This design was run with a modified .lib file in place of the original IHP SG13G2 PDK's. Gate delays, capacitances and power were changed (see the excerpt below), so these are not the results of the original IHP SG13G2. The PDK's .lef, .gds and wire RC files are unchanged.

===== config.mk =====
export PLATFORM = ihp-sg13g2
export DESIGN_NAME = avalon_seq_alu_flat
export DESIGN_NICKNAME = d
export VERILOG_FILES = /design/src/rtl/avalon_seq_alu_pkg.sv /design/src/rtl/avalon_seq_alu_if.sv /design/src/rtl/avalon_seq_alu_muldiv.sv /design/src/rtl/avalon_seq_alu.sv /design/src/flat_wrapper.sv
export SDC_FILE = /design/constraint.sdc
export NUM_CORES = 1
export LEC_CHECK = 0
export BUFFER_PORTS_ARGS = -buffer_cell sg13g2_buf_2
export CORE_MARGIN = 22
export CORE_UTILIZATION = 40
export DETAILED_ROUTE_END_ITERATION = 6
export GPL_TIMING_DRIVEN = 0
export LIB_FILES = /design/modified/sg13g2_stdcell_typ_1p20V_25C.lib
export PLACE_DENSITY_LB_ADDON = 0.3
export SLEW_MARGIN = 20
export SYNTH_ARGS = -nofsm -noshare
export SYNTH_HDL_FRONTEND = slang
export SYNTH_SLANG_ARGS = --single-unit

===== constraint.sdc =====
create_clock -name clk -period 11.2 [get_ports clk]
set_input_delay 1.68 -clock clk [delete_from_list [all_inputs] [get_ports clk]]
set_output_delay 1.68 -clock clk [all_outputs]
set_load 0.01 [all_outputs]

===== src/rtl/avalon_seq_alu_pkg.sv =====
// Shared types and constants for the Avalon-MM sequential ALU.
package alu_pkg;

    typedef enum logic [2:0] {
        OP_ADD = 3'd0,
        OP_SUB = 3'd1,
        OP_AND = 3'd2,
        OP_OR  = 3'd3,
        OP_XOR = 3'd4,
        OP_MUL = 3'd5,
        OP_DIV = 3'd6,
        OP_ILL = 3'd7
    } opcode_e;

    localparam logic [2:0] A_OPA    = 3'd0;
    localparam logic [2:0] A_OPB    = 3'd1;
    localparam logic [2:0] A_OP     = 3'd2;
    localparam logic [2:0] A_STATUS = 3'd3;
    localparam logic [2:0] A_RES_LO = 3'd4;
    localparam logic [2:0] A_RES_HI = 3'd5;
    localparam logic [2:0] A_IRQ_EN = 3'd6;

    localparam int ST_BUSY = 0;
    localparam int ST_DONE = 1;
    localparam int ST_DZ   = 2;
    localparam int ST_ERR  = 3;
    localparam int ST_BERR = 4;

    typedef enum logic {
        S_IDLE = 1'b0,
        S_RUN  = 1'b1
    } state_e;

endpackage


===== src/rtl/avalon_seq_alu_if.sv =====
// Avalon-MM slave bus bundle for the sequential ALU.
interface avalon_seq_alu_if #(
    parameter int ADDR_W = 3
);
    logic [ADDR_W-1:0] avs_address;
    logic              avs_write;
    logic [31:0]       avs_write_data;
    logic              avs_read;
    logic [31:0]       avs_read_data;
    logic              avs_readdatavalid;

    modport slave (
        input  avs_address, avs_write, avs_write_data, avs_read,
        output avs_read_data, avs_readdatavalid
    );

    modport master (
        output avs_address, avs_write, avs_write_data, avs_read,
        input  avs_read_data, avs_readdatavalid
    );
endinterface


===== src/rtl/avalon_seq_alu_muldiv.sv =====
// Iterative unsigned multiply (shift-add) / divide (restoring), one bit per cycle.
//   state  | meaning
//   S_IDLE | waiting for i_start, operands loaded on start
//   S_RUN  | iterating, r_cnt counts DATA_W-1 down to 0
// o_lo/o_hi show the value the product/quotient register takes on this edge,
// so the parent can latch the final result on the same edge o_done is high.
module seq_muldiv
    import alu_pkg::*;
#(
    parameter int DATA_W = 32
) (
    input  logic              clk,
    input  logic              rst,
    input  logic              i_start,
    input  logic              i_is_div,
    input  logic [DATA_W-1:0] i_a,
    input  logic [DATA_W-1:0] i_b,
    output logic              o_busy,
    output logic              o_done,
    output logic [DATA_W-1:0] o_lo,
    output logic [DATA_W-1:0] o_hi
);
    localparam int CNT_W = $clog2(DATA_W);

    state_e              r_state;
    state_e              w_state_nxt;
    logic [CNT_W-1:0]    r_cnt;
    logic                r_is_div;
    logic [DATA_W-1:0]   r_b;
    logic [2*DATA_W-1:0] r_p;
    logic [2*DATA_W-1:0] w_p_step;
    logic [DATA_W:0]     w_mul_sum;
    logic [DATA_W:0]     w_div_shift;
    logic [DATA_W:0]     w_div_sub;
    logic                w_div_ge;

    // One iteration of either algorithm; r_p holds {acc, multiplier} or {rem, quotient}.
    always_comb begin
        w_mul_sum   = {1'b0, r_p[2*DATA_W-1:DATA_W]} + (r_p[0] ? {1'b0, r_b} : '0);
        w_div_shift = {r_p[2*DATA_W-1:DATA_W], r_p[DATA_W-1]};
        w_div_sub   = w_div_shift - {1'b0, r_b};
        w_div_ge    = (w_div_shift >= {1'b0, r_b});
        w_p_step    = '0;
        if (r_is_div) begin
            w_p_step[2*DATA_W-1:DATA_W] = w_div_ge ? w_div_sub[DATA_W-1:0]
                                                   : w_div_shift[DATA_W-1:0];
            w_p_step[DATA_W-1:0]        = {r_p[DATA_W-2:0], w_div_ge};
        end else begin
            w_p_step = {w_mul_sum, r_p[DATA_W-1:1]};
        end
    end

    // Next-state logic.
    always_comb begin
        w_state_nxt = r_state;
        case (r_state)
            S_IDLE: if (i_start) w_state_nxt = S_RUN;
            S_RUN:  if (r_cnt == '0) w_state_nxt = S_IDLE;
            default: w_state_nxt = S_IDLE;
        endcase
    end

    // State register plus operand load and per-cycle datapath update.
    always_ff @(posedge clk or posedge rst) begin
        if (rst) begin
            r_state  <= S_IDLE;
            r_cnt    <= '0;
            r_is_div <= 1'b0;
            r_b      <= '0;
            r_p      <= '0;
        end else begin
            r_state <= w_state_nxt;
            if (r_state == S_IDLE && i_start) begin
                r_p      <= {{DATA_W{1'b0}}, i_a};
                r_b      <= i_b;
                r_is_div <= i_is_div;
                r_cnt    <= CNT_W'(DATA_W - 1);
            end else if (r_state == S_RUN) begin
                r_p   <= w_p_step;
                r_cnt <= r_cnt - 1'b1;
            end
        end
    end

    assign o_busy = (r_state == S_RUN);
    assign o_done = (r_state == S_RUN) && (r_cnt == '0);
    assign o_lo   = w_p_step[DATA_W-1:0];
    assign o_hi   = w_p_step[2*DATA_W-1:DATA_W];

endmodule


===== src/rtl/avalon_seq_alu.sv =====
// Memory-mapped ALU coprocessor: bus decode, operand/result registers, STATUS and irq.
module avalon_seq_alu
    import alu_pkg::*;
#(
    parameter int DATA_W = 32,
    parameter int ADDR_W = 3
) (
    input  logic                   clk,
    input  logic                   rst,
    avalon_seq_alu_if.slave        avs,
    output logic                   irq
);
    logic [DATA_W-1:0] r_opa, r_opb, r_res_lo, r_res_hi;
    logic              r_irq_en, r_done, r_dz, r_err, r_berr;
    logic [31:0]       r_rdata;
    logic              r_rvalid;

    logic              w_busy, w_done;
    logic [DATA_W-1:0] w_lo, w_hi, w_wdata;
    logic [DATA_W:0]   w_add, w_sub;
    opcode_e           w_op;
    logic              w_hit_opa, w_hit_opb, w_hit_op, w_hit_status, w_hit_irq_en;
    logic              w_cfg_wr, w_op_go, w_b_zero, w_start;
    logic [4:0]        w_status;
    logic [31:0]       w_rdata;

    assign w_wdata      = avs.avs_write_data[DATA_W-1:0];
    assign w_op         = opcode_e'(avs.avs_write_data[2:0]);
    assign w_hit_opa    = avs.avs_address == ADDR_W'(A_OPA);
    assign w_hit_opb    = avs.avs_address == ADDR_W'(A_OPB);
    assign w_hit_op     = avs.avs_address == ADDR_W'(A_OP);
    assign w_hit_status = avs.avs_address == ADDR_W'(A_STATUS);
    assign w_hit_irq_en = avs.avs_address == ADDR_W'(A_IRQ_EN);
    assign w_cfg_wr     = avs.avs_write & (w_hit_opa | w_hit_opb | w_hit_op | w_hit_irq_en);
    assign w_op_go      = avs.avs_write & w_hit_op & ~w_busy;
    assign w_b_zero     = (r_opb == '0);
    assign w_start      = w_op_go & ((w_op == OP_MUL) | ((w_op == OP_DIV) & ~w_b_zero));
    assign w_add        = {1'b0, r_opa} + {1'b0, r_opb};
    assign w_sub        = {1'b0, r_opa} - {1'b0, r_opb};

    seq_muldiv #(.DATA_W(DATA_W)) u_muldiv (
        .clk      (clk),
        .rst      (rst),
        .i_start  (w_start),
        .i_is_div (w_op == OP_DIV),
        .i_a      (r_opa),
        .i_b      (r_opb),
        .o_busy   (w_busy),
        .o_done   (w_done),
        .o_lo     (w_lo),
        .o_hi     (w_hi)
    );

    // Register writes, op launch and STATUS flags; later assignments win, so set beats clear.
    always_ff @(posedge clk or posedge rst) begin
        if (rst) begin
            r_opa    <= '0;
            r_opb    <= '0;
            r_res_lo <= '0;
            r_res_hi <= '0;
            r_irq_en <= 1'b0;
            r_done   <= 1'b0;
            r_dz     <= 1'b0;
            r_err    <= 1'b0;
            r_berr   <= 1'b0;
        end else begin
            if (avs.avs_write && !w_busy) begin
                if (w_hit_opa)    r_opa    <= w_wdata;
                if (w_hit_opb)    r_opb    <= w_wdata;
                if (w_hit_irq_en) r_irq_en <= avs.avs_write_data[0];
            end
            if (avs.avs_write && w_hit_status) begin
                r_done <= 1'b0;
                r_dz   <= 1'b0;
                r_err  <= 1'b0;
                r_berr <= 1'b0;
            end
            if (w_cfg_wr && w_busy) r_berr <= 1'b1;
            if (w_op_go) begin
                r_done <= 1'b0;
                case (w_op)
                    OP_ADD: begin
                        r_res_lo <= w_add[DATA_W-1:0];
                        r_res_hi <= DATA_W'(w_add[DATA_W]);
                        r_done   <= 1'b1;
                    end
                    OP_SUB: begin
                        r_res_lo <= w_sub[DATA_W-1:0];
                        r_res_hi <= DATA_W'(w_sub[DATA_W]);
                        r_done   <= 1'b1;
                    end
                    OP_AND: begin
                        r_res_lo <= r_opa & r_opb;
                        r_res_hi <= '0;
                        r_done   <= 1'b1;
                    end
                    OP_OR: begin
                        r_res_lo <= r_opa | r_opb;
                        r_res_hi <= '0;
                        r_done   <= 1'b1;
                    end
                    OP_XOR: begin
                        r_res_lo <= r_opa ^ r_opb;
                        r_res_hi <= '0;
                        r_done   <= 1'b1;
                    end
                    OP_MUL: ;
                    OP_DIV: begin
                        if (w_b_zero) begin
                            r_res_lo <= '1;
                            r_res_hi <= r_opa;
                            r_dz     <= 1'b1;
                            r_done   <= 1'b1;
                        end
                    end
                    OP_ILL: begin
                        r_err  <= 1'b1;
                        r_done <= 1'b1;
                    end
                endcase
            end
            if (w_done) begin
                r_res_lo <= w_lo;
                r_res_hi <= w_hi;
                r_done   <= 1'b1;
            end
        end
    end

    // Read mux over the current (pre-write) register values.
    always_comb begin
        w_status           = '0;
        w_status[ST_BUSY]  = w_busy;
        w_status[ST_DONE]  = r_done;
        w_status[ST_DZ]    = r_dz;
        w_status[ST_ERR]   = r_err;
        w_status[ST_BERR]  = r_berr;
        w_rdata            = '0;
        case (avs.avs_address)
            ADDR_W'(A_OPA):    w_rdata = 32'(r_opa);
            ADDR_W'(A_OPB):    w_rdata = 32'(r_opb);
            ADDR_W'(A_STATUS): w_rdata = 32'(w_status);
            ADDR_W'(A_RES_LO): w_rdata = 32'(r_res_lo);
            ADDR_W'(A_RES_HI): w_rdata = 32'(r_res_hi);
            ADDR_W'(A_IRQ_EN): w_rdata = 32'(r_irq_en);
            default:           w_rdata = '0;
        endcase
    end

    // Registered read data with a one-cycle valid strobe.
    always_ff @(posedge clk or posedge rst) begin
        if (rst) begin
            r_rdata  <= '0;
            r_rvalid <= 1'b0;
        end else begin
            r_rvalid <= avs.avs_read;
            if (avs.avs_read) r_rdata <= w_rdata;
        end
    end

    assign avs.avs_read_data     = r_rdata;
    assign avs.avs_readdatavalid = r_rvalid;
    assign irq                   = r_irq_en & r_done;

endmodule


===== src/flat_wrapper.sv =====
// flat-port wrapper written by rule: the top's interface ports become plain ports
module avalon_seq_alu_flat import alu_pkg::*;
#(
    parameter int DATA_W = 32,
    parameter int ADDR_W = 3
)
  (clk, rst, irq, avs_avs_address, avs_avs_write, avs_avs_write_data, avs_avs_read, avs_avs_read_data, avs_avs_readdatavalid);
  avalon_seq_alu_if #(.ADDR_W(ADDR_W)) avs_i ();
  input  logic clk;
  input  logic rst;
  output logic irq;
  input wire logic [$bits(avs_i.avs_address)-1:0] avs_avs_address;
  input wire logic [$bits(avs_i.avs_write)-1:0] avs_avs_write;
  input wire logic [$bits(avs_i.avs_write_data)-1:0] avs_avs_write_data;
  input wire logic [$bits(avs_i.avs_read)-1:0] avs_avs_read;
  output wire logic [$bits(avs_i.avs_read_data)-1:0] avs_avs_read_data;
  output wire logic [$bits(avs_i.avs_readdatavalid)-1:0] avs_avs_readdatavalid;
  assign avs_i.avs_address = avs_avs_address;
  assign avs_i.avs_write = avs_avs_write;
  assign avs_i.avs_write_data = avs_avs_write_data;
  assign avs_i.avs_read = avs_avs_read;
  assign avs_avs_read_data = avs_i.avs_read_data;
  assign avs_avs_readdatavalid = avs_i.avs_readdatavalid;
  avalon_seq_alu #(.DATA_W(DATA_W), .ADDR_W(ADDR_W)) u_core (.clk(clk), .rst(rst), .avs(avs_i), .irq(irq));
endmodule

===== ihp-sg13g2_excerpts/config.mk =====
# Some lines of ihp-sg13g2/config.mk
# The design's config.mk overrides what is set with ?=.
export DONT_USE_CELLS += \
sg13g2_lgcp_1 \
sg13g2_sighold \
sg13g2_slgcp_1 \
sg13g2_dfrbp_2
export MIN_ROUTING_LAYER    ?= Metal2
export MAX_ROUTING_LAYER    ?= Metal5

===== ihp-sg13g2_excerpts/tech.lef =====
# Some lines of ihp-sg13g2/lef/sg13g2_tech.lef
LAYER Metal2
  TYPE ROUTING ;
  DIRECTION VERTICAL ;
  PITCH 0.48 ;
  WIDTH 0.20 ;
END Metal2
LAYER Metal3
  TYPE ROUTING ;
  DIRECTION HORIZONTAL ;
  PITCH 0.42 ;
  WIDTH 0.20 ;
END Metal3
LAYER Metal4
  TYPE ROUTING ;
  DIRECTION VERTICAL ;
  PITCH 0.48 ;
  WIDTH 0.20 ;
END Metal4
LAYER Metal5
  TYPE ROUTING ;
  DIRECTION HORIZONTAL ;
  PITCH 0.42 ;
  WIDTH 0.20 ;
END Metal5
# Some lines of ihp-sg13g2/lef/sg13g2_stdcell.lef
SITE CoreSite
  CLASS CORE ;
  SIZE 0.48 BY 3.78 ;
END CoreSite

===== ihp-sg13g2_excerpts/setRC.tcl =====
# Some lines of ihp-sg13g2/setRC.tcl
# Resistance in kohm and capacitance in pF, per um of wire. Final timing uses extracted values instead.
set_layer_rc -layer Metal2 -resistance 2.53519E-03 -capacitance 1.69121E-04
set_layer_rc -layer Metal3 -resistance 1.54329E-03 -capacitance 1.82832E-04
set_layer_rc -layer Metal4 -resistance 6.31424E-04 -capacitance 1.66454E-04
set_layer_rc -layer Metal5 -resistance 6.84051E-04 -capacitance 8.57431E-05
set_wire_rc -signal -resistance 2.07259E-03 -capacitance 1.73072E-04
set_wire_rc -clock -resistance 2.48603E-03 -capacitance 1.44812E-04

===== ihp-sg13g2_excerpts/modified/cells.lib =====
/* Modified .lib (not the original IHP SG13G2 values) */
/* An excerpt, not the whole library; the values are the modified ones that the flow read. Cells:
   for some kinds of gate, the type with the most total area after synthesis of the first run. Some
   cells of the worst setup path after layout of the first run are included. Some of that path's
   arcs have their delay table, with only the index points near the path's slews and loads. Of an
   arc's conditions, only those that set its delay on the path are kept. Further tables are
   examples, with their first few index points only. Everything else is left out. */
/* /design/modified/sg13g2_stdcell_typ_1p20V_25C.lib (modified) */
library (sg13g2_stdcell_typ_1p20V_25C) {
  delay_model : table_lookup;
  capacitive_load_unit (1,pf);
  leakage_power_unit : "1pW";
  time_unit : "1ns";
  voltage_unit : "1V";
  nom_voltage : 1.2;
  power_lut_template (POWER_7x7ds1) {
    variable_1 : input_transition_time;
    variable_2 : total_output_net_capacitance;
  }
  lu_table_template (TIMING_DELAY_7x7ds1) {
    variable_1 : input_net_transition;
    variable_2 : total_output_net_capacitance;
  }
  power_lut_template (passive_POWER_7x1ds1) {
    variable_1 : input_transition_time;
  }
  cell (sg13g2_a21oi_1) {
    area : 9.072;
    cell_leakage_power : 65.2519;
    pin (Y) {
      direction : "output";
      function : "!((A1*A2)+B1)";
    }
    pin (A1) {
      direction : "input";
      capacitance : 0.0029235;
    }
    pin (A2) {
      direction : "input";
      capacitance : 0.00295801;
    }
    pin (B1) {
      direction : "input";
      capacitance : 0.00279194;
    }
  }
  cell (sg13g2_a221oi_1) {
    area : 14.5152;
    pin (Y) {
      direction : "output";
      function : "!((A1*A2)+(B1*B2)+C1)";
      timing () {
        related_pin : "B1";
        timing_sense : negative_unate;
        timing_type : combinational;
        when : "(A1 * !A2 * B2 * !C1)";
        cell_fall (TIMING_DELAY_7x7ds1) {
          index_1 ("0.0966, 0.174");
          index_2 ("0.001, 0.0234, 0.039");
          values ( \
            "0.108129, 0.256014, 0.346842", \
            "0.136234, 0.308308, 0.403836" \
          );
        }
      }
    }
    pin (A1) {
      direction : "input";
      capacitance : 0.00287755;
    }
    pin (A2) {
      direction : "input";
      capacitance : 0.0029124;
    }
    pin (B1) {
      direction : "input";
      capacitance : 0.00283679;
    }
    pin (B2) {
      direction : "input";
      capacitance : 0.00292997;
    }
    pin (C1) {
      direction : "input";
      capacitance : 0.00277022;
    }
  }
  cell (sg13g2_and2_1) {
    area : 9.072;
    cell_leakage_power : 68.805;
    pin (X) {
      direction : "output";
      function : "(A*B)";
      timing () {
        related_pin : "A";
        timing_sense : positive_unate;
        timing_type : combinational;
        cell_rise (TIMING_DELAY_7x7ds1) {
          index_1 ("0.0186, 0.0966");
          index_2 ("0.001, 0.0234, 0.039");
          values ( \
            "0.0835348, 0.170203, 0.225269", \
            "0.124094, 0.211989, 0.266959" \
          );
        }
      }
    }
    pin (A) {
      direction : "input";
      capacitance : 0.00261884;
    }
    pin (B) {
      direction : "input";
      capacitance : 0.0026122;
    }
  }
  cell (sg13g2_buf_1) {
    area : 7.2576;
    cell_leakage_power : 78.3251;
    pin (X) {
      direction : "output";
      function : "A";
    }
    pin (A) {
      direction : "input";
      capacitance : 0.00221812;
    }
  }
  cell (sg13g2_buf_2) {
    area : 9.072;
    pin (X) {
      direction : "output";
      function : "A";
      timing () {
        related_pin : "A";
        timing_sense : positive_unate;
        timing_type : combinational;
        cell_fall (TIMING_DELAY_7x7ds1) {
          index_1 ("0.0966, 0.174");
          index_2 ("0.001, 0.0468, 0.078");
          values ( \
            "0.0963554, 0.158548, 0.193418", \
            "0.11997, 0.184048, 0.21907" \
          );
        }
      }
    }
    pin (A) {
      direction : "input";
      capacitance : 0.00256687;
    }
  }
  cell (sg13g2_dfrbpq_1) {
    area : 48.9888;
    cell_leakage_power : 239.943;
    pin (Q) {
      direction : "output";
      function : "IQ";
      timing () {
        related_pin : "CLK";
        timing_sense : non_unate;
        timing_type : rising_edge;
        cell_rise (TIMING_DELAY_7x7ds1) {
          index_1 ("0.0186, 0.0966");
          index_2 ("0.001, 0.0234");
          values ( \
            "0.256352, 0.363352", \
            "0.317968, 0.425911" \
          );
        }
      }
    }
    pin (CLK) {
      direction : "input";
      capacitance : 0.00246502;
      internal_power () {
        rise_power (passive_POWER_7x1ds1) {
          index_1 ("0.0186, 0.0966");
          values ( \
            "0.00950025, 0.00916803" \
          );
        }
      }
    }
    pin (D) {
      direction : "input";
      capacitance : 0.00126346;
    }
    pin (RESET_B) {
      direction : "input";
      capacitance : 0.00452713;
    }
    ff (IQ,IQN) {
      clear : "RESET_B'";
      clocked_on : "CLK";
      next_state : "D";
    }
  }
  cell (sg13g2_inv_1) {
    area : 5.4432;
    cell_leakage_power : 32.1316;
    pin (Y) {
      direction : "output";
      function : "!(A)";
      timing () {
        related_pin : "A";
        timing_sense : negative_unate;
        timing_type : combinational;
        cell_fall (TIMING_DELAY_7x7ds1) {
          index_1 ("0.174, 0.3294, 0.6408, 1.263");
          index_2 ("0.001, 0.0234, 0.039");
          values ( \
            "0.0620004, 0.186831, 0.241292", \
            "0.0786808, 0.249493, 0.319748", \
            "0.101557, 0.342053, 0.437245", \
            "0.131512, 0.470394, 0.60656" \
          );
        }
      }
    }
    pin (A) {
      direction : "input";
      capacitance : 0.00252336;
    }
  }
  cell (sg13g2_mux2_1) {
    area : 18.144;
    cell_leakage_power : 189.681;
    pin (X) {
      direction : "output";
      function : "(!S*A0)+(S*A1)";
      timing () {
        related_pin : "A0";
        timing_sense : positive_unate;
        timing_type : combinational;
        cell_rise (TIMING_DELAY_7x7ds1) {
          index_1 ("0.0186, 0.0966, 0.174");
          index_2 ("0.001, 0.0234, 0.039");
          values ( \
            "0.118977, 0.225328, 0.292176", \
            "0.172459, 0.279311, 0.346305", \
            "0.208853, 0.31705, 0.384259" \
          );
        }
      }
    }
    pin (A0) {
      direction : "input";
      capacitance : 0.00294738;
    }
    pin (A1) {
      direction : "input";
      capacitance : 0.00305769;
    }
    pin (S) {
      direction : "input";
      capacitance : 0.00535333;
    }
  }
  cell (sg13g2_nand2_1) {
    area : 7.2576;
    cell_leakage_power : 50.3723;
    pin (Y) {
      direction : "output";
      function : "!(A*B)";
      timing () {
        related_pin : "B";
        timing_sense : negative_unate;
        timing_type : combinational;
        cell_fall (TIMING_DELAY_7x7ds1) {
          index_1 ("0.3294, 0.6408");
          index_2 ("0.001, 0.0234, 0.039");
          values ( \
            "0.11911, 0.319386, 0.417565", \
            "0.150575, 0.422211, 0.543149" \
          );
        }
      }
      internal_power () {
        related_pin : "B";
        rise_power (POWER_7x7ds1) {
          index_1 ("0.0186, 0.0966, 0.174");
          index_2 ("0.001, 0.0234, 0.039");
          values ( \
            "0.00147698, 0.00158869, 0.00157", \
            "0.00136147, 0.00148561, 0.00148955", \
            "0.00144956, 0.00143892, 0.00146702" \
          );
        }
      }
    }
    pin (A) {
      direction : "input";
      capacitance : 0.00242418;
    }
    pin (B) {
      direction : "input";
      capacitance : 0.00250162;
    }
  }
  cell (sg13g2_nor2_1) {
    area : 7.2576;
    cell_leakage_power : 66.3388;
    pin (Y) {
      direction : "output";
      function : "!(A+B)";
    }
    pin (A) {
      direction : "input";
      capacitance : 0.00377044;
    }
    pin (B) {
      direction : "input";
      capacitance : 0.00361963;
    }
  }
  cell (sg13g2_nor2b_1) {
    area : 9.072;
    pin (Y) {
      direction : "output";
      function : "!(A+!B_N)";
      timing () {
        related_pin : "A";
        timing_sense : negative_unate;
        timing_type : combinational;
        cell_fall (TIMING_DELAY_7x7ds1) {
          index_1 ("0.174, 0.3294, 0.6408");
          index_2 ("0.001, 0.0234");
          values ( \
            "0.0648327, 0.183439", \
            "0.0818236, 0.244603", \
            "0.103791, 0.334107" \
          );
        }
      }
    }
    pin (A) {
      direction : "input";
      capacitance : 0.00362512;
    }
    pin (B_N) {
      direction : "input";
      capacitance : 0.00280975;
    }
  }
  cell (sg13g2_o21ai_1) {
    area : 9.072;
    cell_leakage_power : 75.984;
    pin (Y) {
      direction : "output";
      function : "!((A1+A2)*B1)";
      timing () {
        related_pin : "A2";
        timing_sense : negative_unate;
        timing_type : combinational;
        cell_rise (TIMING_DELAY_7x7ds1) {
          index_1 ("0.0186, 0.0966");
          index_2 ("0.001, 0.0234, 0.039");
          values ( \
            "0.0929892, 0.344019, 0.51474", \
            "0.139757, 0.400667, 0.571948" \
          );
        }
      }
      internal_power () {
        related_pin : "B1";
        rise_power (POWER_7x7ds1) {
          index_1 ("0.0186, 0.0966");
          index_2 ("0.001, 0.0234, 0.039");
          values ( \
            "0.00191602, 0.00249704, 0.00248842", \
            "0.0017425, 0.00223001, 0.0022741" \
          );
        }
      }
    }
    pin (A1) {
      direction : "input";
      capacitance : 0.0034727;
    }
    pin (A2) {
      direction : "input";
      capacitance : 0.00344082;
    }
    pin (B1) {
      direction : "input";
      capacitance : 0.00330592;
    }
  }
  cell (sg13g2_or2_1) {
    area : 9.072;
    cell_leakage_power : 54.0006;
    pin (X) {
      direction : "output";
      function : "(A+B)";
    }
    pin (A) {
      direction : "input";
      capacitance : 0.00239469;
    }
    pin (B) {
      direction : "input";
      capacitance : 0.00222821;
    }
  }
  cell (sg13g2_or4_1) {
    area : 14.5152;
    pin (X) {
      direction : "output";
      function : "(A+B+C+D)";
      timing () {
        related_pin : "C";
        timing_sense : positive_unate;
        timing_type : combinational;
        cell_rise (TIMING_DELAY_7x7ds1) {
          index_1 ("0.174, 0.3294");
          index_2 ("0.001, 0.0234, 0.039");
          values ( \
            "0.19085, 0.292978, 0.357537", \
            "0.246635, 0.353066, 0.41769" \
          );
        }
      }
    }
    pin (A) {
      direction : "input";
      capacitance : 0.00251021;
    }
    pin (B) {
      direction : "input";
      capacitance : 0.00242224;
    }
    pin (C) {
      direction : "input";
      capacitance : 0.00239046;
    }
    pin (D) {
      direction : "input";
      capacitance : 0.00231082;
    }
  }
  cell (sg13g2_xnor2_1) {
    area : 14.5152;
    cell_leakage_power : 183.081;
    pin (Y) {
      direction : "output";
      function : "!(A^B)";
      timing () {
        related_pin : "B";
        timing_sense : positive_unate;
        timing_type : combinational;
        when : "A";
        cell_fall (TIMING_DELAY_7x7ds1) {
          index_1 ("0.0966, 0.174");
          index_2 ("0.001, 0.0234");
          values ( \
            "0.109156, 0.207502", \
            "0.130985, 0.230546" \
          );
        }
      }
    }
    pin (A) {
      direction : "input";
      capacitance : 0.0047223;
    }
    pin (B) {
      direction : "input";
      capacitance : 0.00427418;
    }
  }
}

Results with the modified .lib:
# The excerpt's cells in the synthesized netlist of the first run

Cells by type:

| library cell     | count | area (µm²) |
|---|---|---|
| dfrbpq_1         | 269   | 13178.0 |
| o21ai_1          | 428   | 3882.8 |
| nand2_1          | 421   | 3055.4 |
| buf_1            | 338   | 2453.1 |
| a21oi_1          | 184   | 1669.2 |
| nor2_1           | 218   | 1582.2 |
| xnor2_1          | 103   | 1495.1 |
| a221oi_1         | 88    | 1277.3 |
| mux2_1           | 64    | 1161.2 |
| inv_1            | 164   | 892.7 |
| and2_1           | 58    | 526.2 |
| nor2b_1          | 54    | 489.9 |
| or2_1            | 36    | 326.6 |
| buf_2            | 31    | 281.2 |
| or4_1            | 8     | 116.1 |
| other types (19) | 655   | 7983.6 |
| total            | 3119  | 40370.6 |

# Cell delays on the worst setup path of the routed design of the first run

Extracted parasitics: loads include the wires, and delays are computed at the effective capacitance, not at the whole load.

Kind: register to register
Launch clock arrival: 0.2736 ns

Arc by arc:

| library cell | timing arc | transitions  | wire delay to the input (ns) | input transition (ns) | output load (pF) | arc delay (ns) |
|---|---|---|---|---|---|---|
| dfrbpq_1     | CLK to Q   | rise to rise | 0.0000                       | 0.0247                | 0.0087           | 0.2978 |
| buf_2        | A to X     | rise to rise | 0.0001                       | 0.0739                | 0.0178           | 0.1073 |
| buf_1        | A to X     | rise to rise | 0.0002                       | 0.0473                | 0.0465           | 0.1899 |
| nor2b_1      | A to Y     | rise to fall | 0.0002                       | 0.1921                | 0.0175           | 0.1580 |
| nor4_1       | A to Y     | fall to rise | 0.0002                       | 0.1196                | 0.0211           | 0.4600 |
| inv_1        | A to Y     | rise to fall | 0.0007                       | 0.4731                | 0.0063           | 0.1375 |
| nor3_1       | B to Y     | fall to rise | 0.0001                       | 0.1085                | 0.0039           | 0.1488 |
| a221oi_1     | B1 to Y    | rise to fall | 0.0000                       | 0.1387                | 0.0049           | 0.1514 |
| buf_2        | A to X     | fall to fall | 0.0000                       | 0.1362                | 0.0536           | 0.1778 |
| nor3_1       | A to Y     | fall to rise | 0.0027                       | 0.0911                | 0.0186           | 0.3069 |
| or4_1        | C to X     | rise to rise | 0.0002                       | 0.3104                | 0.0092           | 0.2788 |
| buf_1        | A to X     | rise to rise | 0.0001                       | 0.0799                | 0.0157           | 0.1180 |
| a221oi_1     | A1 to Y    | rise to fall | 0.0001                       | 0.0720                | 0.0129           | 0.1836 |
| nor3_2       | A to Y     | fall to rise | 0.0001                       | 0.1680                | 0.0586           | 0.4439 |
| buf_2        | A to X     | rise to rise | 0.0028                       | 0.4643                | 0.0339           | 0.2291 |
| buf_1        | A to X     | rise to rise | 0.0002                       | 0.0878                | 0.0792           | 0.2968 |
| nand2_1      | A to Y     | rise to fall | 0.0021                       | 0.3223                | 0.0056           | 0.1525 |
| xnor2_1      | B to Y     | fall to fall | 0.0000                       | 0.1155                | 0.0077           | 0.1438 |
| o21ai_1      | A2 to Y    | fall to rise | 0.0001                       | 0.0789                | 0.0200           | 0.3485 |
| nand2_1      | B to Y     | rise to fall | 0.0005                       | 0.3765                | 0.0112           | 0.2196 |
| nand3_1      | B to Y     | fall to rise | 0.0002                       | 0.1522                | 0.0027           | 0.0970 |

Arrival time: 4.9315 ns
Data required time: 11.2582 ns
Slack: 6.3268 ns

Results with the modified .lib:
==> impl_results.md, run 1 <==
- Vias in the first global route: around 24000
- Largest net degree at the start of global routing: 9
- Nets: between 3000 and 4000
- P_leak: approximately 1600 nW
- Reg2reg start: u_core.u_muldiv.r_p[38]
- Part of the power in combinational logic: a little over two fifths
- Syn_nets: 3158
- Placed cell count: 3466
- Final Routed Wirelength: 133800 microns
- ANT cells: 0
- Later-pin clock latency in the skew report: between 0.2 and 0.3 ns
- CTS clk-pin slew, worst paths: around 0.020 ns
- Full die area: between 0.1 and 0.15 sq mm
- DRC Markers: 0
- Initial antenna violation count: 0
- Max-slew violations: 0
- Post-cts resize count: 0
- Worst slew margin: 72.27%
- Slowest stage cell, crit path: nor4_1
- Setup_tns: 0 ns
- Via-to-Cell Ratio: 7.193
- Final Hold Fails: 0
- Violation count after the first detailed-route iteration: between 2000 and 2500
- Worst min-delay path category: flop to flop
- Max Cap Violations: 0
- Layout cell share with drive strength beyond 1: approximately 4.8%
- Pint: 2.710 mW
- DR WL/cell: about 38 microns
- Global Route Usage Sum: approximately 13%
- HP Start: u_core.avs.avs_read_data[4]
- Power Dens Cells: approximately 94 mW/mm^2
- Setup violations, final: 0
- Initial core utilization: between 40% and 50%
- Die Span Y: roughly 360 microns
- WL Metal4: roughly 15000 microns
- IO Count: 73
- FP Rows: 83
- Overflow after GRT: 0
- Metal3 wire length: about 62000 microns
- RR Endpoint: u_core.r_res_hi[11]
- CTS tree: done
- TritonRoute pass-1 iters: 5
- Share of power burned in registers: roughly a third
- CP top delay family: simple AND/OR/NAND/NOR gates
- Peak VDD IR: between 0.006 and 0.007 V
- CTS root buf: buf_16
- Area delta synth->final: 12.10%
- Post-layout min period: 4.873 ns
- Status: finished, final reports clean
- Worst path arrival time: between 4 and 5 ns
- Crit start category: flop
- Number of H-tree levels: 3
- # Post-CTS Setup Buffers: 0
- Hold depth: 2
- Clock Path Buffers: 3
- Ys Warns: 1
- Synthesized area: 0.04038 sq mm
- Area contributors post-synth: dfrbpq_1, o21ai_1, nand2_1
- Switching Fraction: a little over a third
- Worst path bufs/invs: 7
- Clock Power Share: between 20% and 30%
- Req. time, crit path: 11.26 ns
- Port Buffers: between 60 and 70
- Crit-path max cell delay: between 0.4 and 0.5 ns
- Routability cong.: ~0.54
- Die span in x: ~360 microns
- Cells after synthesis: ~3100
- Synth unique cells: 34
- Syn Area/Cell: around 13 sq um
- Core box area: around 0.1 sq mm
- Sequential area share after synthesis: 32.64%
- Via count: between 20000 and 30000
- Critical path capture point type: flop
- Worst R2R Path Depth: 20
- Period utilization: 43.51%
- Unrepaired setup endpoints after global routing: false
- Flops & latches, synth: 269
- Num CTS Buffers: between 40 and 50
- Share of the synthesized area in the top cell type: 32.64%
- Worst-Margin Slew: between 0.6 and 0.7 ns
- Worst Skew: 0.01213 ns
- CP Class: flop to flop
- Worst Hold Path EP: u_core.avs.avs_read_data[4]
- Biggest area consumer among synthesized cells: dfrbpq_1
- Crit path cell chain: buf_2 > buf_1 > nor2b_1 > nor4_1 > inv_1 > nor3_1 > a221oi_1 > buf_2 > nor3_1 > or4_1 > buf_1 > a221oi_1 > nor3_2 > buf_2 > buf_1 > nand2_1 > xnor2_1 > o21ai_1 > nand2_1 > nand3_1
- Hpwl dp: 109100 microns
- DRT antenna net count: 0
- Achievable frequency: between 0.2 and 0.25 GHz
- CP max FO: 8
- Layout Cells excl Fill: roughly 3500
- # Taps: 0
- # clock sinks: around 270
- Hold_buf cts: 0
- Metal2 wire length: approximately 56000 microns
- Max-fanout violation count: 0
- R2r setup slk: between 6 and 7 ns
- Psw: ~1.5 mW
- First-pass GRT wire length: between 150000 and 200000 microns
-- registers in the layout, summed over array words and instances (netlist names), 5 cells and up --
register / flops
u_core.u_muldiv.r_p: 64
u_core.u_muldiv.r_cnt: 5
u_core.r_res_lo: 32
u_core.r_res_hi: 32
u_core.avs.avs_read_data: 32
u_core.r_opb: 32
u_core.u_muldiv.r_b: 32
u_core.r_opa: 32
-- cells in the final DEF, fill, tap and decap left out, drive strengths merged, types with 64 or more instances in the layout --
cell      n
nor2    218
a21oi   190
nand2   421
nand3   101
o21ai   428
inv     164
a22oi   138
xnor2   103
mux2     64
nor3     64
buf     777
a221oi   88
nand2b   73
dfrbpq  269
-- synth_stat cells (all sizes together) --
| cell | count |
|---|---|
| a21o | 59 |
| a21oi | 190 |
| a221oi | 88 |
| a22oi | 138 |
| and2 | 58 |
| and3 | 19 |
| and4 | 5 |
| buf | 380 |
| dfrbpq | 269 |
| inv | 164 |
| mux2 | 64 |
| mux4 | 28 |
| nand2 | 421 |
| nand2b | 73 |
| nand3 | 101 |
| nand3b | 6 |
| nand4 | 38 |
| nor2 | 218 |
| nor2b | 55 |
| nor3 | 64 |
| nor4 | 33 |
| o21ai | 428 |
| or2 | 36 |
| or3 | 14 |
| or4 | 8 |
| xnor2 | 103 |
| xor2 | 59 |
-- power groups by stage --
stage	Clock (mW)	Combinational [mW]	Sequential (mW)
after global routing	1.08	1.92	1.42
after global placement	0	1.61	1.44
after CTS	1.04	1.72	1.41
after floorplan	0	1.17	1.42
after detailed placement	0	1.71	1.42
final	1.05	1.77	1.41
-- worst min-delay path, cell delays in order (launching register included) --
cell      delay (ns)
dfrbpq_1        0.28
nor2_1          0.07
a21oi_1         0.05
-- kinds of logic (layout without fill, tap and decap cells) --
family	Yosys count	count (layout)	synth area share, %
AND/OR/NAND/NOR	1149	1149	23.85
multiplexers	92	92	5.519
buffers and inverters	544	941	9.470
AO/OA/AOI/OAI	903	903	22.70
XOR/XNOR	162	162	5.825
flip-flops	269	269	32.64
-- stage by stage --
| step | power, mW | util (%) | setup slack, ns | cell area [sq um] | hold WS [ns] |
|---|---|---|---|---|---|
| detailed placement | 3.129 | 43.21 | 6.263 | 43020 | 0.4665 |
| finish | 4.234 | 45.47 | 6.327 | 45260 | 0.4717 |
| CTS | 4.176 | 45.47 | 6.427 | 45260 | 0.4820 |
| floorplan | 2.595 | - | 3.690 | 40380 | 0.4139 |
| global route | 4.422 | 45.47 | 6.051 | 45260 | 0.4975 |
| global placement | 3.059 | 41.17 | 0.7347 | 40980 | 0.4575 |
-- how the worst max path moves through the flow --
stage / start / endpoint / cells past startpoint
3_3_place_gp: rst / u_core.u_muldiv.r_p[40] / 2
3_5_place_dp: avs_avs_write_data[0] / u_core.r_res_hi[5] / 15
4_1_cts: u_core.u_muldiv.r_p[37] / u_core.r_res_hi[12] / 22
6_report: u_core.u_muldiv.r_p[38] / u_core.r_res_hi[11] / 20
2_1_floorplan: rst / u_core.avs.avs_read_data[0] / 1
5_1_grt: u_core.u_muldiv.r_p[37] / u_core.r_res_hi[12] / 22
-- metal layers --
layer,GRT usage (%),share of wire (%),vias to the layer above
Metal4,2.148,11,80
Metal5,0.08304,0.54,-
Metal1,-,-,11770
Metal3,21.75,46,1563
Metal2,28.66,42,11880
-- final cells by class --
cell class,instances,area [sq um]
Inverter,164,892.7
Clock buffer,50,2246
Fill cell,6238,54280
Sequential cell,269,13180
Buffer,380,2930
Timing Repair Buffer,347,2640
Multi-Input combinational cell,2306,23370
(Power assumes the default switching activity.)
==> inputs of run 2 (changes only) <==
Settings changed: ABC_AREA set to 1.
Clock period 11.2 ns to 4.1 ns, I/O delays scaled along.
Results with the modified .lib:
==> impl_results.md, run 2 <==
- Die Span Y: 343.8 microns (-4.9%)
- Setup_tns: -39.34 ns (-39.34 ns)
- FP Rows: 79 (-4.8%)
- Later-pin clock latency in the skew report: 0.27 ns (about the same)
- # Taps: 0 (unchanged)
- Post-layout util: 47.61% (+2.1 points)
- Max-fanout violation count: 0 (unchanged)
- Routability cong.: 0.5287 (-2.2%)
- CTS tree: done
- Failing checks: negative setup slack
- Peak VDD IR: 0.009605 V (+50%)
- Max Cap Violations: 0 (unchanged)
- Cells after synthesis: 2910 (-6.7%)
- Worst slew margin: 76.67% (+4.4 points)
- CP max FO: 8 (unchanged)
- Die span in x: 343.8 microns (-4.9%)
- Share of the synthesized area in the top cell type: 36.64% (+4.0 points)
- DRC Markers: 0 (unchanged)
- Num CTS Buffers: 43 (unchanged)
- Reg2reg start: u_core.u_muldiv.r_p[32]
- First-pass GRT wire length: 163100 microns (-14%)
- Area delta synth->final: 18.42%
- Nets: 3447 (-2.9%)
- Layout Cells excl Fill: 3413 (-2.9%)
- Final Power: 11.23 mW (+170%)
- Max reg flops: 64 (unchanged)
- TritonRoute pass-1 iters: 5 (unchanged)
- Number of H-tree levels: 3 (unchanged)
- Most common cell after layout, fill and taps aside: buf_1
- Worst-Margin Slew: 0.5851 ns (-0.1101 ns)
- Slowest stage cell, crit path: dfrbpq_1
- Sequential area share after synthesis: 36.64% (+4.0 points)
- Post-layout min period: 4.772 ns (-0.1010 ns)
- Setup violations, final: 74 (+74)
- Core box area: 0.08944 sq mm (-10%)
- Syn_nets: 2949 (-6.6%)
- Max-slew violations: 0 (unchanged)
- CP top delay family: simple AND/OR/NAND/NOR gates
- Layout cell share with drive strength beyond 1: 14.30% (+9.5 points)
- Unrepaired setup endpoints after global routing: true
- CTS clk-pin slew, worst paths: 0.02 ns (about the same)
- Initial antenna violation count: 0 (unchanged)
- Synthesized area: 0.03596 sq mm (-11%)
- ANT cells: 0 (unchanged)
- Final Hold Fails: 0 (unchanged)
- Full die area: 0.1182 sq mm (-9.6%)
- Worst min-delay path category: flop to flop
- Final Routed Wirelength: 113800 microns (-15%)
- R2r setup slk: -0.67 ns (-7.00 ns)
- Hold depth: 2 (unchanged)
- Most frequent cells in the layout: buf_1, nand2_1, nor2_1
- Global Route Usage Sum: 12.31% (-0.64 points)
- Vias in the first global route: 20960 (-11%)
- Count leader, synth: nand2_1
- CP Class: flop to flop
- Crit-path max cell delay: 0.30 ns (-0.16 ns)
- Final worst slack: -0.6722 ns (-6.999 ns)
- Worst R2R Path Depth: 47 (+140%)
- Crit start category: flop
- Power Dens Cells: 263.6 mW/mm^2 (+180%)
- Worst path arrival time: 4.84 ns (-0.09 ns)
- Placed cell count: 3136 (-9.5%)
- Period utilization: 116.4% (+73 points)
- Flops & latches, synth: 269 (unchanged)
- Overflow after GRT: 0 (unchanged)
- Most flops, register: u_core.u_muldiv.r_p
- DR WL/cell: 33.35 microns (-12%)
- DRT antenna net count: 0 (unchanged)
- Syn Area/Cell: 12.36 sq um (-4.5%)
- Worst path most repeated cell: nand2_2
- Biggest area consumer among synthesized cells: dfrbpq_1
- Req. time, crit path: 4.17 ns (-7.09 ns)
- IO Count: 73 (unchanged)
- Violation count after the first detailed-route iteration: 1992 (-14%)
- P_leak: 1452 nW (-11%)
- Worst Skew: 0.009290 ns (-0.002843 ns)
- Critical path capture point type: flop
- Worst path bufs/invs: 9 (+2)
- # clock sinks: 269 (unchanged)
- RR Endpoint: u_core.r_res_hi[9]
- HP Start: u_core.r_res_lo[27]
- Via-to-Cell Ratio: 6.637 (-7.7%)
- Most used flip-flop cell after synthesis: dfrbpq_1
- Pre-CTS WS: -1.190 ns (-7.453 ns)
- Port Buffers: 66 (-1.5%)
- Ys Warns: 1 (unchanged)
- Hpwl dp: 88810 microns (-19%)
- Clock Path Buffers: 3 (unchanged)
- Worst Hold Path EP: u_core.r_res_lo[27]
- Area contributors post-synth: dfrbpq_1, nand2_1, nand3_1
- Status: complete, but fails checks
- Synth unique cells: 35 (+2.9%)
- Initial core utilization: 40.21% (-0.35 points)
- Hold_buf cts: 0 (unchanged)
- Largest net degree at the start of global routing: 9 (unchanged)
- CTS root buf: buf_16
- Top cells by count, synth: nand2_1, nor2_1, nand3_1
- Via count: 22650 (-10%)
- Achievable frequency: 0.2095 GHz (+2.1%)
run 2: cell count changes in the layout (fill, tap and decap cells not counted), moves of 50 or more:
cell | before | now
o21ai_1 | 428 | 181
nand2_2 | 0 | 193
nand3_1 | 101 | 290
nor2_1 | 218 | 338
inv_1 | 164 | 282
buf_1 | 618 | 515
a22oi_1 | 138 | 39
xnor2_1 | 103 | 34
a221oi_1 | 88 | 35
and2_1 | 58 | 5
mux2_1 | 64 | 14
run 2: cell type report:
| type | count | area, sq um |
|---|---|---|
| buffer | 202 | 2259 |
| clock buffer | 50 | 2246 |
| fill | 5435 | 46860 |
| inverter | 340 | 2043 |
| multi-input combinational | 2099 | 19020 |
| sequential | 269 | 13190 |
| timing repair buffer | 453 | 3834 |
run 2: worst max path at each step:
stage	end	slack (ns)	cells past startpoint	startpoint
2_1_floorplan	u_core.u_muldiv.r_p[62]	0.33	37	u_core.u_muldiv.r_p[0]
3_3_place_gp	u_core.u_muldiv.r_b[26]	-1.30	2	rst
3_5_place_dp	u_core.r_res_hi[13]	-1.19	45	u_core.u_muldiv.r_p[31]
4_1_cts	u_core.r_res_hi[9]	-0.69	62	u_core.u_muldiv.r_p[32]
5_1_grt	u_core.u_muldiv.r_p[41]	-1.03	47	u_core.u_muldiv.r_p[32]
6_report	u_core.r_res_hi[9]	-0.67	47	u_core.u_muldiv.r_p[32]
run 2: kinds of logic after synthesis:
kind of cell    share of synthesized area [%]
xor+xnor                                1.776
compound gates                          13.65
simple gates                            35.47
flops                                   36.64
mux                                    0.7064
buf+inv                                 11.75
run 2: per-layer routing:
layer   vias to the layer above  global-route usage (%)  wire (microns)
Metal1                    10630                       -               -
Metal2                    10430                   29.70           52390
Metal3                     1499                   18.73           47790
Metal4                       92                   1.850           12420
Metal5                        -                  0.2462            1218
run 2: where the power goes:
group,switching [mW],internal (mW),total (mW)
clock,0.847,1.98,2.83
combinational,2.50,1.81,4.31
sequential,0.267,3.82,4.08
run 2: repair_timing:
action / in CTS / in global routing
setup buffers: 173 / 103
gates resized for setup: 67 / 109
endpoints found under the hold margin: 0 / 0
endpoints found under the setup margin: 75 / 83
cloned: 0 / 0
pin swaps: 16 / 71
run 2: stage by stage:
| stage | hold slack, ns | cell area (sq um) |
|---|---|---|
| 5_1_grt | 0.4077 | 42590 |
| 2_1_floorplan | 0.4217 | 35970 |
| 4_1_cts | 0.4153 | 41610 |
| 6_report | 0.4617 | 42590 |
| 3_3_place_gp | 0.4435 | 36560 |
| 3_5_place_dp | 0.4532 | 37730 |
run 2: worst reg2reg max path: cells and delay by family (launching register included):
kind	cells	stage delay (ns)
flip-flops	1	0.30
XOR/XNOR	1	0.12
AND/OR/NAND/NOR	37	3.41
buffers and inverters	9	0.75
==> inputs of run 3 (changes only) <==
==> constraint.sdc (replaced) <==
create_clock -name clk -period 4.1 [get_ports clk]
set_input_delay 0 -clock clk [delete_from_list [all_inputs] [get_ports clk]]
set_output_delay 0 -clock clk [all_outputs]
set_load 0.01 [all_outputs]
Results with the modified .lib:
==> impl_results.md, run 3 (same netlist as run 2, synthesis figures left out) <==
- # clock sinks: 269 (unchanged)
- TritonRoute pass-1 iters: 5 (unchanged)
- CP max FO: 8 (unchanged)
- Power Dens Cells: 261.3 mW/mm^2 (-0.90%)
- First-pass GRT wire length: 163500 microns (+0.30%)
- Routability cong.: 0.5287 (unchanged)
- Max-fanout violation count: 0 (unchanged)
- Die span in x: 343.8 microns (unchanged)
- Via-to-Cell Ratio: 6.582 (-0.82%)
- Crit start category: flop
- Most frequent cells in the layout: buf_1, nand2_1, nor2_1
- Largest net degree at the start of global routing: 9 (unchanged)
- Final Hold Fails: 0 (unchanged)
- Global Route Usage Sum: 12.33% (+0.024 points)
- Die Span Y: 343.8 microns (unchanged)
- Worst min-delay path category: input port to flop
- RR Endpoint: u_core.r_res_hi[9]
- DRT antenna net count: 0 (unchanged)
- Req. time, crit path: 4.17 ns (about the same)
- Worst Hold Path EP: u_core.r_berr
- Final worst slack: -0.6432 ns (+0.02901 ns)
- Vias in the first global route: 21080 (+0.56%)
- Layout cell share with drive strength beyond 1: 14.14% (-0.15 points)
- Violation count after the first detailed-route iteration: 1910 (-4.1%)
- Via count: 22660 (+0.053%)
- DR WL/cell: 33.07 microns (-0.84%)
- Period utilization: 115.7% (-0.71 points)
- Setup violations, final: 74 (unchanged)
- Critical path capture point type: flop
- Post-layout min period: 4.743 ns (-0.02901 ns)
- Area delta synth->final: 19.76%
- Fin Hold WS: 0.05798 ns (-0.4037 ns)
- Port Buffers: 66 (unchanged)
- Peak VDD IR: 0.009633 V (+0.29%)
- Worst path most repeated cell: nand2_2
- R2r setup slk: -0.64 ns (+0.03 ns)
- Worst slew margin: 76.57% (-0.092 points)
- Post-route cell area: 0.04307 sq mm (+1.1%)
- CP top delay family: simple AND/OR/NAND/NOR gates
- Later-pin clock latency in the skew report: 0.27 ns (about the same)
- P_leak: 1448 nW (-0.31%)
- FP Rows: 79 (unchanged)
- Status: complete, but fails checks
- Worst R2R Path Depth: 47 (unchanged)
- Unrepaired setup endpoints after global routing: true
- IO Count: 73 (unchanged)
- ANT cells: 0 (unchanged)
- Overflow after GRT: 0 (unchanged)
- Reg2reg start: u_core.u_muldiv.r_p[32]
- Num CTS Buffers: 43 (unchanged)
- CTS root buf: buf_16
- Placed cell count: 3136 (unchanged)
- Number of H-tree levels: 3 (unchanged)
- DP Area: 0.03773 sq mm (unchanged)
- Max Cap Violations: 0 (unchanged)
- Final Routed Wirelength: 113900 microns (about the same)
- Most common cell after layout, fill and taps aside: buf_1
- CP Class: flop to flop
- Worst-Margin Slew: 0.5874 ns (+0.002313 ns)
- Failing checks: negative setup slack
- Max-slew violations: 0 (unchanged)
- Worst path bufs/invs: 9 (unchanged)
- # Taps: 0 (unchanged)
- CTS clk-pin slew, worst paths: 0.02 ns (about the same)
- Core box area: 0.08944 sq mm (unchanged)
- Hold depth: 3 (+1)
- Achievable frequency: 0.2108 GHz (+0.61%)
- HP Start: avs_avs_write
- DRC Markers: 0 (unchanged)
- Worst Skew: 0.009331 ns (+0.00004100 ns)
- Slowest stage cell, crit path: dfrbpq_1
- Most flops, register: u_core.u_muldiv.r_p
- Nets: 3477 (+0.87%)
- Layout Cells excl Fill: 3443 (+0.88%)
- Initial antenna violation count: 0 (unchanged)
- Clock Path Buffers: 3 (unchanged)
- Worst path arrival time: 4.81 ns (-0.03 ns)
- Crit-path max cell delay: 0.30 ns (about the same)
- Initial core utilization: 40.21% (unchanged)
- Full die area: 0.1182 sq mm (unchanged)
- Hpwl dp: 88810 microns (unchanged)
- CTS tree: done
- Max reg flops: 64 (unchanged)
==> run 3: per-layer routing <==
layer   vias to the layer above  GRT usage, %  routed length (microns)  part of all wire (%)
Metal3                     1539         18.76                    47990                    42
Metal2                    10340         29.76                    52120                    46
Metal4                       99         1.850                    12770                    11
Metal1                    10680             -                        -                     -
Metal5                        -        0.2462                      977                  0.86
==> run 3: worst max-delay path by stage <==
| stage | depth (start not counted) | slack (ns) | endpoint | start |
|---|---|---|---|---|
| 6_report | 47 | -0.64 | u_core.r_res_hi[9] | u_core.u_muldiv.r_p[32] |
| 5_1_grt | 47 | -1.03 | u_core.u_muldiv.r_p[41] | u_core.u_muldiv.r_p[32] |
| 4_1_cts | 62 | -0.69 | u_core.r_res_hi[9] | u_core.u_muldiv.r_p[32] |
| 3_5_place_dp | 45 | -1.19 | u_core.r_res_hi[13] | u_core.u_muldiv.r_p[31] |
| 3_3_place_gp | 40 | -0.71 | u_core.r_res_hi[27] | u_core.u_muldiv.r_p[31] |
| 2_1_floorplan | 37 | 0.33 | u_core.u_muldiv.r_p[62] | u_core.u_muldiv.r_p[0] |
==> run 3: stage by stage <==
stage	TNS, ns	utilization (%)	setup WS [ns]	total power, mW
after floorplan	0	-	0.3326	6.697
after global placement	-162.36	40.88	-0.7141	7.528
after detailed placement	-64.23	42.18	-1.190	7.688
after CTS	-30.56	47.07	-0.6881	10.74
after global routing	-64.35	48.15	-1.033	11.76
final	-37.67	48.15	-0.6432	11.25
==> run 3: final cells by class <==
| class | instances | area (sq um) |
|---|---|---|
| inverters | 340 | 2043 |
| fillers | 5406 | 46370 |
| plain buffers | 202 | 2259 |
| repair buffers | 483 | 4324 |
| multi-input cells | 2099 | 19010 |
| clock buffers | 50 | 2246 |
| flip-flops and latches | 269 | 13190 |
==> run 3: tightest hold or removal path, stage by stage <==
cell,delay [ns]
buf_2,0.09
nand4_1,0.08
o21ai_1,0.09
==> run 3: what timing repair did <==
action / 4_1_cts / 5_1_grt
hold buffers: 30 / 0
resized for setup: 67 / 108
setup buffers: 173 / 103
setup endpoints to repair: 75 / 80
pin swaps: 16 / 71
endpoints found under the hold margin: 58 / 0
==> run 3: report_power, final <==
| part | switching (mW) | internal (mW) |
|---|---|---|
| Clock | 0.850 | 1.98 |
| Sequential | 0.268 | 3.82 |
| Combinational | 2.51 | 1.83 |
